## config.mk

```make
export PLATFORM = asap7
export DESIGN_NAME = seven_segment_counter_mux
export DESIGN_NICKNAME = d
export VERILOG_FILES = /design/src/rtl/seven_segment_counter_mux.sv
export SDC_FILE = /design/constraint.sdc
export NUM_CORES = 1
export LEC_CHECK = 0
export ABC_CLOCK_PERIOD_IN_PS = 430
export BUFFER_PORTS_ARGS = -buffer_cell BUFx4_ASAP7_75t_R
export CAP_MARGIN = 10
export CORE_ASPECT_RATIO = 0.7
export CORE_MARGIN = 2
export CORE_UTILIZATION = 40
export CORNER = TC
export CTS_BUF_LIST = BUFx8_ASAP7_75t_R
export CTS_CLUSTER_SIZE = 10
export DETAILED_ROUTE_END_ITERATION = 16
export MAX_ROUTING_LAYER = M5
export PLACE_DENSITY = 0.71
export SYNTH_ARGS = -nofsm -noshare
export SYNTH_HDL_FRONTEND = slang
export SYNTH_SLANG_ARGS = --single-unit
```

## constraint.sdc

```tcl
# times in ps, capacitances in fF
create_clock -name clk -period 430 [get_ports clk]
set_input_delay 21.5 -clock clk [delete_from_list [all_inputs] [get_ports clk]]
set_output_delay 21.5 -clock clk [all_outputs]
set_load 3 [all_outputs]
```

## src/rtl/seven_segment_counter_mux.sv

```systemverilog
`default_nettype none
// ============================================================================
// Module      : seven_segment_counter_mux
// Description : Prescaled cascaded-BCD up/down counter with a multiplexed
//               seven-segment scan driver and leading-zero blanking.
// Revision    : 1.0 - initial release
// ============================================================================
module seven_segment_counter_mux #(
  parameter int TICK_DIV   = 16_000_000,
  parameter int NUM_DIGITS = 4,
  parameter int SCAN_DIV   = 16_000,
  parameter int ACTIVE_LOW = 0,
  parameter int LZ_BLANK   = 1
) (
  input  logic                    clk,
  input  logic                    reset,
  input  logic                    run,
  input  logic                    down,
  input  logic                    clear,
  output logic [6:0]              seg,
  output logic [NUM_DIGITS-1:0]   digit_en,
  output logic [4*NUM_DIGITS-1:0] bcd,
  output logic                    tick,
  output logic                    wrap
);

  localparam int c_ps_w = (TICK_DIV > 1) ? $clog2(TICK_DIV) : 1;
  localparam int c_sc_w = (SCAN_DIV > 1) ? $clog2(SCAN_DIV) : 1;
  localparam int c_ix_w = (NUM_DIGITS > 1) ? $clog2(NUM_DIGITS) : 1;

  localparam logic [c_ps_w-1:0] c_ps_max = c_ps_w'(TICK_DIV - 1);
  localparam logic [c_sc_w-1:0] c_sc_max = c_sc_w'(SCAN_DIV - 1);
  localparam logic [c_ix_w-1:0] c_ix_max = c_ix_w'(NUM_DIGITS - 1);

  logic [c_ps_w-1:0]       ps_q, ps_d;
  logic [4*NUM_DIGITS-1:0] count_q, count_d;
  logic                    tick_q, tick_d;
  logic                    wrap_q, wrap_d;
  logic [c_sc_w-1:0]       scan_q, scan_d;
  logic [c_ix_w-1:0]       idx_q, idx_d;

  logic [4*NUM_DIGITS-1:0] step_val;
  logic                    carry;
  logic [3:0]              digit;

  logic [NUM_DIGITS-1:0]   blank_vec;
  logic                    zero_above;
  logic [3:0]              cur_digit;
  logic                    cur_blank;
  logic [NUM_DIGITS-1:0]   en_raw;
  logic [6:0]              seg_raw;

  function automatic logic [6:0] seg_decode(input logic [3:0] d);
    logic [6:0] s;
    case (d)
      4'd0:    s = 7'b1111110;
      4'd1:    s = 7'b0110000;
      4'd2:    s = 7'b1101101;
      4'd3:    s = 7'b1111001;
      4'd4:    s = 7'b0110011;
      4'd5:    s = 7'b1011011;
      4'd6:    s = 7'b1011111;
      4'd7:    s = 7'b1110000;
      4'd8:    s = 7'b1111111;
      4'd9:    s = 7'b1111011;
      default: s = 7'b0000000;
    endcase
    return s;
  endfunction

  // Ripple the carry/borrow through the digits; a carry out of the top
  // digit is the wrap condition.
  always_comb begin
    step_val = count_q;
    carry    = 1'b1;
    digit    = 4'd0;
    for (int i = 0; i < NUM_DIGITS; i++) begin
      digit = count_q[4*i +: 4];
      if (carry) begin
        if (!down) begin
          if (digit >= 4'd9) begin
            step_val[4*i +: 4] = 4'd0;
          end else begin
            step_val[4*i +: 4] = digit + 4'd1;
            carry              = 1'b0;
          end
        end else begin
          if (digit == 4'd0 || digit > 4'd9) begin
            step_val[4*i +: 4] = 4'd9;
          end else begin
            step_val[4*i +: 4] = digit - 4'd1;
            carry              = 1'b0;
          end
        end
      end
    end
  end

  always_comb begin
    ps_d    = ps_q;
    count_d = count_q;
    tick_d  = 1'b0;
    wrap_d  = 1'b0;
    if (clear) begin
      ps_d    = '0;
      count_d = '0;
    end else if (run) begin
      if (ps_q == c_ps_max) begin
        ps_d    = '0;
        count_d = step_val;
        tick_d  = 1'b1;
        wrap_d  = carry;
      end else begin
        ps_d = ps_q + c_ps_w'(1);
      end
    end
  end

  always_comb begin
    scan_d = scan_q + c_sc_w'(1);
    idx_d  = idx_q;
    if (scan_q == c_sc_max) begin
      scan_d = '0;
      idx_d  = (idx_q == c_ix_max) ? '0 : idx_q + c_ix_w'(1);
    end
  end

  // Blank from the top down while every digit so far is zero; digit 0 always shows.
  always_comb begin
    zero_above = 1'b1;
    blank_vec  = '0;
    for (int i = NUM_DIGITS - 1; i >= 0; i--) begin
      zero_above = zero_above & (count_q[4*i +: 4] == 4'd0);
      if (LZ_BLANK != 0 && i > 0 && zero_above) begin
        blank_vec[i] = 1'b1;
      end
    end
  end

  always_comb begin
    cur_digit = 4'd0;
    cur_blank = 1'b0;
    en_raw    = '0;
    for (int i = 0; i < NUM_DIGITS; i++) begin
      if (idx_q == c_ix_w'(i)) begin
        cur_digit = count_q[4*i +: 4];
        cur_blank = blank_vec[i];
        en_raw[i] = 1'b1;
      end
    end
    seg_raw = cur_blank ? 7'b0000000 : seg_decode(cur_digit);
  end

  always_ff @(posedge clk) begin
    if (reset) begin
      ps_q    <= '0;
      count_q <= '0;
      tick_q  <= 1'b0;
      wrap_q  <= 1'b0;
      scan_q  <= '0;
      idx_q   <= '0;
    end else begin
      ps_q    <= ps_d;
      count_q <= count_d;
      tick_q  <= tick_d;
      wrap_q  <= wrap_d;
      scan_q  <= scan_d;
      idx_q   <= idx_d;
    end
  end

  assign seg      = (ACTIVE_LOW != 0) ? ~seg_raw : seg_raw;
  assign digit_en = (ACTIVE_LOW != 0) ? ~en_raw  : en_raw;
  assign bcd      = count_q;
  assign tick     = tick_q;
  assign wrap     = wrap_q;

endmodule
`default_nettype wire

```

Word level (Yosys, flattened, before mapping). Memories as Yosys holds them, arrays and structs flattened. Cells that the tools add are included.

Bits in registers: 58. Bits in writable memories: 0. Bits in read-only memories: 112. Memories: 1. Bits in latches: 0.

Memory list: (name not given) (depth 16, width 7, rd ports 1, clocked after memory_dff 0, write ports 0, line 55) `case (d)`.

Bitwise logic cells: 5. Shift-type cells: 0. Muxes and demuxes: 44. Order comparisons: 8. Eq/ne operators: 5. Reductions and logical operators: 17. Multiply operators: 0. Divide/modulo/power cells: 0. $add $sub $neg: 11.

Operators by type and width (count): 2-to-1 mux 4 bit (16); 2-to-1 mux 1 bit (25); adder 24 x 1 -> 24 bit (second input constant) (1); == test 24 bit (second input constant) (1); 2-to-1 mux 24 bit (1); adder 4 x 1 -> 4 bit (second input constant) (4); greater-or-equal comparator 4 bit (second input constant) (4); greater-than comparator 4 bit (second input constant) (4); zero test 4 bit (4); subtractor 4 x 1 -> 4 bit (second input constant) (4); adder 14 x 1 -> 14 bit (second input constant) (1); == test 14 bit (second input constant) (1); AND reduction 3 bit (3); 2-to-1 mux 7 bit (1); OR reduction 5 bit (1); == test 2 bit (second input constant) (2); logical OR 1 bit (4); OR reduction 2 bit (2); inverter 1 bit (3); OR reduction 3 bit (1); adder 2 x 1 -> 2 bit (second input constant) (1); AND 1 bit (2); == test 2 x 1 -> 1 bit (second input constant) (1); zero test 2 bit (1); 2 further kinds (2).

Longest topological paths before layout. Gate-level depths: netlist of the first run.

Depth after elaboration: 8. Gate-level depth with buffers: 7. Mapped depth without buffers: 5.

Worst setup path after synthesis of the first run. OpenSTA, ideal clock, no wires.

Path kind: reg2reg. From: register ps_q[3]. To: register count_q[15], in the netlist bcd[15]. Required time: 423.2 ps. Data arrival time: 278.1 ps. Period minus slack after synthesis: 284.9 ps. Setup slack: 145.1 ps. Cell stages (with the launch flop): 6. Buffers on the path: 0. Cells stage by stage: DFFHQNx1 OR4x2 OR2x2 OR5x1 OR5x1 OA211x2.

Cells in the longest elaborated chain, start to end: 2.

Ends and longest elaborated chain: from (decl) (line 35) `logic [c_ps_w-1:0] ps_q, ps_d;`; from (signal assigned) (line 163) `ps_q <= ps_d;`; == test 24 bit (line 108) `if (ps_q == c_ps_max) begin`; AND reduction 3 bit (no line); to (signal assigned) (line 164) `count_q <= count_d;`; to (decl) (line 36) `logic [4*NUM_DIGITS-1:0] count_q, count_d;`.

No other way between the ends. A chain may end at the register's enable or synchronous reset.

Worst setup path after layout of the first run.
From: register count_q[8], in the netlist bcd[8]. To: output port seg[5].

Cells in the longest elaborated chain, start to end: 8.

Ends and longest elaborated chain: zero test 4 bit (line 133) `zero_above = zero_above & (count_q[4*i +: 4] == 4'd0);`; AND 1 bit (2 in series) (line 133); 2-to-1 mux 1 bit (line 134) `if (LZ_BLANK != 0 && i > 0 && zero_above) begin`; 2-to-1 mux 1 bit (3 in series) (line 145) `if (idx_q == c_ix_w'(i)) begin`; 2-to-1 mux 7 bit * (line 151) `seg_raw = cur_blank ? 7'b0000000 : seg_decode(cur_digit);`; to (decl) (line 20) `output logic [6:0] seg,`.

Mark *: on every way between the ends. The rest lies on a longest branch, timed or not.

==> metrics.cfg, run 1 <==
[status]
outcome=completed

[layout]
area_growth_syn_to_layout_pct=9.593
n_antenna_cell=0
stdcell_area_um2=64.46
stdcell_count=574
drive_above_1_share=0.3526
fin_util=0.4599
fin_nets=502
layout_common_cells=DFFHQNx1 (58), AND3x1 (38), INVx1 (36)
mostFrequentLayoutCell=DFFHQNx1

[cts]
numCtsBuffers=9
clk_pin_slew_ps=17
clkLatencyLatePin_ps=55
cts_root_buf=BUFx8
clockBufferDepth=2
cts_htree_levels=3
post_cts_resized=0
clock-sinks=58
cts_tree=done

[setup_path]
critPathKind=reg2out
critPathLaunchType=flop
required_ps=409
cp_cell_sequence=INVx1 -> OA211x2 -> NOR2x1 -> XNOR2x2 -> OA21x2 -> BUFx4
worst_ep_arrival_time_ps=356
path_max_fanout=9
end_kind=primary output
critPathMaxStageDelay_ps=85
crit_slowest_cell=DFFHQNx1

[sta]
worst_pin_slew_ps=166.3
setup_viol=0
max_freq_mhz=2646
max-slew-margin-rel=0.4804
min_period_ps=377.9
hold_viol_final=0
holdWs_ps=14.30
grt_setup_unrepaired=false
finalCritPeriodShare=0.8788
clock_skew_ps=3.959
finalSetupTns_ps=0
final_max_slew_viol_count=0

[die]
boundaryPins=34
core_area_um2=140.1
start_util=0.4197
fp.dieH_um=14.15
row_count=36
dieArea_um2=261.6
fp.dieW_um=18.49

[logic_synthesis]
synth_cell_types=39
ys_seq_area_frac=0.2876
avgSynthCellArea_um2=0.1230
syn_area_um2=58.82
ys_seq_elements=58
ys_warn_count=1
synth_cells=478
synth.net_count=483

[place]
dpl_cell_area_um2=62.26
finalWeightedCongestion=0.6182
numPortBuffers=33
dp.cells=557
dpl.hpwl_um=898

[drt]
drtPass1Iterations=3
drc=0
routed_via_density=7.920
vias=4546
wl_um=1184
drt_iter0_markers=173
ant_nets=0
post_drt_wl_per_cell_um=2.063

[power]
ir_worst_vdd_uv=2124
powerDensity_nw_per_um2=5050
total_leakage_power_nw=65.64

[job]
drv_cap=0

[global_route]
overflow=0
grt_first_pass_wirelength_um=1894
grt_use_total=0.07068
grt_pass1_vias=3895
grt_max_degree=42

[hold_path]
hp-class=in2reg

## synthesized netlist by cell type
library cell / count / share of area
INVx1: 35 / 0.026
OR4x1: 25 / 0.043
AO22x1: 3 / 0.0067
AOI22x1: 1 / 0.0025
BUFx2: 25 / 0.031
AO221x1: 2 / 0.0050
BUFx6f: 2 / 0.0050
NAND2x1: 30 / 0.045
AOI211x1: 7 / 0.021
DFFHQNx1: 58 / 0.29
OA21x2: 23 / 0.040
XOR2x2: 6 / 0.016
OA31x2: 3 / 0.011
AND2x2: 32 / 0.048
AOI21x1: 8 / 0.016
OA211x2: 17 / 0.034
INVx4: 1 / 0.0015
NOR3x1: 1 / 0.0027
OR3x1: 30 / 0.045
OR2x2: 15 / 0.022
NAND3x1: 3 / 0.0082
AO32x1: 4 / 0.0079
AND3x1: 38 / 0.057
AO211x2: 5 / 0.020
AND4x1: 16 / 0.028
OAI21x1: 12 / 0.024
AO31x2: 2 / 0.0079
AND2x4: 1 / 0.0025
OR5x1: 10 / 0.020
XNOR2x2: 13 / 0.035
OR4x2: 2 / 0.0040
AND5x1: 5 / 0.0099
OA22x2: 2 / 0.0050
NOR2x1: 14 / 0.021
AO21x1: 20 / 0.030
BUFx3: 2 / 0.0030
INVx2: 2 / 0.0020
OR3x2: 1 / 0.0017
XNOR2x1: 2 / 0.0059
## worst paths after layout
check	depth (start not counted)	end	slack (ps)	startpoint
setup reg to reg	5	bcd[6]	115	ps_q[9]
hold / removal	3	scan_q[4]	14	reset
hold reg to reg	2	scan_q[10]	69	scan_q[10]
setup / recovery	6	seg[5]	52	bcd[8]
## flip-flops by register name, summed over array words and instances, names as in the netlist
signal  cells
ps_q       24
bcd        16
scan_q     14
idx_q       2
tick        1
wrap        1
## logic make-up (layout without fill, tap and decap cells)
group,after synthesis,after routing,synth area share
AOI/OAI and AO/OA,109,109,0.2298
xor gates and xnor gates,21,21,0.05776
buffers and inverters,67,91,0.06842
DFF,58,58,0.2876
and+or+nand+nor,223,223,0.3565
## power by group
part	internal, W	total, W	leakage (nW)	switching (W)
Sequential	0.000161	0.000163	12.7	0.00000146
Combinational	0.00000689	0.0000167	50.2	0.00000976
Clock	0.0000777	0.000146	2.76	0.0000682
## stage by stage
step	total power (W)	setup WS [ps]
after floorplan	0.0001821	145.1
after global placement	0.0001841	112.0
after detailed placement	0.0001844	112.3
after CTS	0.0003271	53.94
after global routing	0.0003334	40.54
final	0.0003255	52.11
## layout make-up
| class | instances | area, µm² |
|---|---|---|
| clock buffers | 9 | 1.575 |
| fillers | 687 | 75.68 |
| flip-flops and latches | 58 | 16.91 |
| inverters | 38 | 1.735 |
| clock inverters | 7 | 0.5540 |
| well taps | 72 | 2.100 |
| repair buffers | 37 | 3.703 |
| multi-input cells | 353 | 37.88 |
## worst max-delay path, delay by kind of cell, from the launching register on
family | cells | cell delay [ps]
DFF | 1 | 85
and+or+nand+nor | 1 | 32
AOI/OAI and AO/OA | 2 | 69
buffers and inverters | 2 | 72
xor gates and xnor gates | 1 | 42
## per-layer routing
| layer | GRT usage | wire length [µm] | vias to the layer above | part of all wire |
|---|---|---|---|---|
| M1 | - | - | 1770 | - |
| M2 | 0.1387 | 512 | 2451 | 0.43 |
| M3 | 0.09074 | 505 | 294 | 0.43 |
| M4 | 0.02151 | 139 | 31 | 0.12 |
| M5 | 0.01464 | 26 | 0 | 0.022 |
| M6 | - | 0 | 0 | 0 |
| M7 | - | 0 | - | 0 |
## timing repair
item	CTS	global route
hold buffers	0	1
setup endpoints to repair	0	0
endpoints found under the hold margin	0	1
setup buffers	0	0
Power figures use the tool's default switching activity.
==> inputs of run 2 (changes only) <==
Settings changed: ABC_AREA set to 1.
==> run 2 against run 1 <==
Global-route usage down 0.12 points. Fmax up 0.13%. First-iteration DRC count down 55%. Die area up 2.9%. Worst hold slack worse by 10 ps. Wire length down 3.4%. Non-clock buffer count down 3. Cell count up 8.2%. Critical endpoint unchanged.
==> metrics.cfg, run 2 <==
[power]
ir_worst_vdd_uv=1957
total_leakage_power_nw=65.49
powerDensity_nw_per_um2=5098

[logic_synthesis]
ys_seq_area_frac=0.2767
avgSynthCellArea_um2=0.1191
ys_warn_count=1
synth_cell_types=40
synth_cells=513
synth-main-ff-cell=DFFHQNx1
syn_area_um2=61.12
synth.net_count=518
yosysTopAreaCell=DFFHQNx1
yosysMostFrequentCell=INVx1
ys_seq_elements=58
synth_commonest_cells=INVx1 (59), DFFHQNx1 (58), NAND2x1 (55), NOR2x1 (55), AO21x1 (36)
async_flop_share=0
ys_top_cells_by_area=DFFHQNx1 (28%), NAND2x1 (7.9%), NOR2x1 (7.9%)
yosysTopAreaCellShare=0.2767

[place]
numPortBuffers=33
dp.cells=605
pre_cts_ws_ps=109.4
dpl_cell_area_um2=64.81
dpl.hpwl_um=912.7
finalWeightedCongestion=0.6105

[drt]
vias=4169
post_drt_wl_per_cell_um=1.842
routed_via_density=6.713
drc=0
drtPass1Iterations=4
ant_nets=0
wl_um=1144
drt_iter0_markers=78

[cts]
ctsHoldBuffers=0
clk_pin_slew_ps=14
cts_tree=done
clkLatencyLatePin_ps=54
clockBufferDepth=2
clock-sinks=58
cts_root_buf=BUFx8
post_cts_resized=0
postCtsSetupRepairBufs=0
numCtsBuffers=9
cts_htree_levels=3

[layout]
area_growth_syn_to_layout_pct=9.948
drive_above_1_share=0.2852
n_antenna_cell=0
regMostFlops=ps_q
mostFrequentLayoutCell=INVx1
largest_reg_flops=24
layout_common_cells=INVx1 (59), DFFHQNx1 (58), NAND2x1 (55), NOR2x1 (55), AO21x1 (36)
stdcell_area_um2=67.20
fin_nets=547
stdcell_count=621

[sta]
finalCritPeriodShare=0.8777
hold_viol_final=0
min_period_ps=377.4
clock_skew_ps=3.326
timing.final.ws_setup_ps=52.60
grt_setup_unrepaired=false
max-slew-margin-rel=0.5101
setup_viol=0
worst_pin_slew_ps=156.8
max_freq_mhz=2650
final_max_slew_viol_count=0
finalSetupTns_ps=0

[die]
dieArea_um2=269.3
core_area_um2=146.7
boundaryPins=34
fp.dieH_um=14.34
start_util=0.4165
row_count=37
fp.dieW_um=18.77

[global_route]
overflow=0
grt_use_total=0.06945
grt_pass1_vias=3935
grt_max_degree=20
grt_first_pass_wirelength_um=1879

[setup_path]
critPathKind=reg2out
critPathLaunchType=flop
worst_ep_arrival_time_ps=356
end_kind=primary output
path_max_fanout=7
required_ps=409

[job]
drv_cap=0

[status]
outcome=completed

[hold_path]
hp-class=in2reg

run 2: path summary, 6_finish.rpt:
path,end,slack (ps),startpoint,depth (start not counted)
min,scan_q[5],4,reset,3
min reg2reg,scan_q[12],54,scan_q[12],1
max reg2reg,bcd[14],128,bcd[5],8
max,seg[5],53,idx_q[0],9
run 2: worst max-delay path, stage by stage, from the launching register on:
cell      delay, ps
DFFHQNx1         89
NOR2x2           39
NAND2x1          18
AND3x1           33
NAND2x2          18
INVx2            14
AO21x2           27
NAND2x2          18
AOI21x1          16
BUFx4            28
run 2: cells by family after synthesis:
group / share of synthesized area
simple gates: 0.3917
compound gates: 0.2168
buf+inv: 0.09637
flops: 0.2767
xor+xnor: 0.01837
run 2: layout make-up:
cell class | instances | area (µm²)
fillers | 716 | 79.53
multi-input cells | 359 | 38.32
flip-flops and latches | 58 | 16.91
inverters | 80 | 3.966
repair buffers | 34 | 3.455
well taps | 74 | 2.158
clock buffers | 12 | 2.100
clock inverters | 4 | 0.2916
run 2: per-layer routing:
| metal | global-route usage | share of wire | wire length [µm] |
|---|---|---|---|
| M2 | 0.1320 | 0.45 | 516 |
| M3 | 0.09391 | 0.44 | 503 |
| M4 | 0.01815 | 0.074 | 85 |
| M5 | 0.01762 | 0.034 | 39 |
| M6 | - | 0 | 0 |
| M7 | - | 0 | 0 |
run 2: metrics by stage:
stage	hold WS [ps]	utilization	total power, W
after floorplan	30.73	-	0.0001823
after global placement	53.15	0.4417	0.0001842
after detailed placement	53.94	0.4417	0.0001844
after CTS	1.887	0.4580	0.0003447
after global routing	1.392	0.4580	0.0003515
final	3.835	0.4580	0.0003426
run 2: where the power goes:
part           total (W)  switching (W)  internal [W]  leakage [nW]
clock network   0.000163      0.0000657     0.0000974          3.17
registers       0.000162    0.000000707      0.000161          12.7
logic          0.0000174      0.0000115    0.00000582          49.6
total           0.000343      0.0000779      0.000265          65.5
==> inputs of run 3 (changes only) <==
Settings changed: CORE_MARGIN 2 to not set.
==> run 3 against run 2 <==
Critical path depth stayed put. Global-route usage increased by 1.8 points. Sequential share of layout area barely moved. Sequential power barely moved. Worst hold slack improved by 3.1 ps. Count of clock-buffer cells in the layout is 2 lower. Die area fell by 23%. First-iteration DRC count decreased by 47%. Total power down 4.4%. Sequential cell count unchanged. Critical endpoint is now seg[4]. Highest routed layer unchanged.
==> metrics.cfg, run 3 (same netlist as run 2, synthesis figures left out) <==
[die]
fp.dieH_um=12.34
start_util=0.4041
dieArea_um2=207.0
core_area_um2=151.3
row_count=38
boundaryPins=34
fp.dieW_um=16.77

[place]
dpl.hpwl_um=850.5
numPortBuffers=33
dp.cells=607
finalWeightedCongestion=0.6066

[setup_path]
worst_ep_arrival_time_ps=355
path_max_fanout=7
r2r.worst_path.cells=8
end_kind=primary output
critPathKind=reg2out
critPathLaunchType=flop
required_ps=409

[sta]
max-slew-margin-rel=0.4829
finalCritPeriodShare=0.8754
min_period_ps=376.4
holdWs_ps=6.953
max_freq_mhz=2657
clock_skew_ps=3.818
worst_pin_slew_ps=165.5
final_max_slew_viol_count=0
grt_setup_unrepaired=false
finalSetupTns_ps=0
setup_viol=0
hold_viol_final=0

[global_route]
grt_use_total=0.08741
overflow=0
grt_first_pass_wirelength_um=1833
grt_pass1_vias=3900
grt_max_degree=19

[layout]
fin_util=0.4435
n_fill_cell=771
largest_reg_flops=24
layout_common_cells=INVx1 (60), DFFHQNx1 (58), NAND2x1 (55), NOR2x1 (55), AO21x1 (36)
stdcell_count=624
drive_above_1_share=0.2847
n_antenna_cell=0
mostFrequentLayoutCell=INVx1
regMostFlops=ps_q
area_growth_syn_to_layout_pct=9.757
fin_nets=548

[hold_path]
hp-class=in2reg
holdPathStages=3

[power]
ir_worst_vdd_uv=1949
powerDensity_nw_per_um2=4880
total_leakage_power_nw=65.15
p_total_w=0.0003274

[cts]
cts_htree_levels=3
clock-sinks=58
cts_root_buf=BUFx8
numCtsBuffers=9
cts_tree=done
clk_pin_slew_ps=15
post_cts_resized=0
clockBufferDepth=2
clkLatencyLatePin_ps=54

[drt]
post_drt_wl_per_cell_um=1.723
wl_um=1075
vias=4145
wl_m2_um=486
wl_m3_um=486
routed_via_density=6.643
wl_m4_um=71
drt_iter0_markers=41
drtPass1Iterations=2
ant_nets=0
drc=0

[job]
drv_cap=0

[status]
outcome=completed

[run 3: cell count changes in the layout (fill, tap and decap cells not counted), sizes merged]
cell  previous run  this run
INV             84        86
BUF             46        45
[run 3: per-stage QoR]
stage | worst slack [ps] | instance area (µm²)
finish | 53.59 | 67.08
global route | 40.15 | 67.08
CTS | 52.53 | 67.08
detailed placement | 111.2 | 64.87
global placement | 117.4 | 64.87
floorplan | 152.3 | 61.12
[run 3: critical path, cell delays in order (launching register included)]
cell	delay (ps)
DFFHQNx1	90
NOR2x2	40
NAND2x1	18
AND3x1	32
NAND2x2	17
INVx2	14
AO21x2	27
NAND2x2	17
AOI21x1	16
BUFx4	28
[run 3: where the power goes]
part | internal, W | switching (W)
combinational | 0.00000594 | 0.0000116
clock | 0.0000829 | 0.0000647
sequential | 0.000161 | 0.000000718
total | 0.000250 | 0.0000771
[run 3: final timing paths]
| kind | startpoint | end | slack, ps |
|---|---|---|---|
| max reg2reg | bcd[5] | bcd[13] | 129 |
| max | idx_q[0] | seg[4] | 54 |
| min | run | ps_q[19] | 7 |
| min reg2reg | scan_q[12] | scan_q[12] | 55 |
[run 3: what timing repair did]
| item | in CTS | in global routing |
|---|---|---|
| setup buffers | 0 | 0 |
| hold buffers | 1 | 0 |
| hold endpoints to repair | 1 | 0 |
[run 3: area by class of cell]
cell class	count	area [µm²]	share of cell area
sequential	58	16.91	0.2521
multi-input combinational	359	38.32	0.5712
timing repair buffer	35	3.528	0.05260
inverter	80	3.966	0.05912
clock buffer	10	1.750	0.02608
clock inverter	6	0.3937	0.005868
tap	76	2.216	0.03304
[run 3: layer usage]
metal / vias to the layer above / share of wire / GRT usage
M1: 1720 / - / -
M7: - / 0 / -
M4: 37 / 0.066 / 0.01833
M5: 0 / 0.029 / 0.01956
M3: 152 / 0.45 / 0.1208
M6: 0 / 0 / -
M2: 2236 / 0.45 / 0.1698
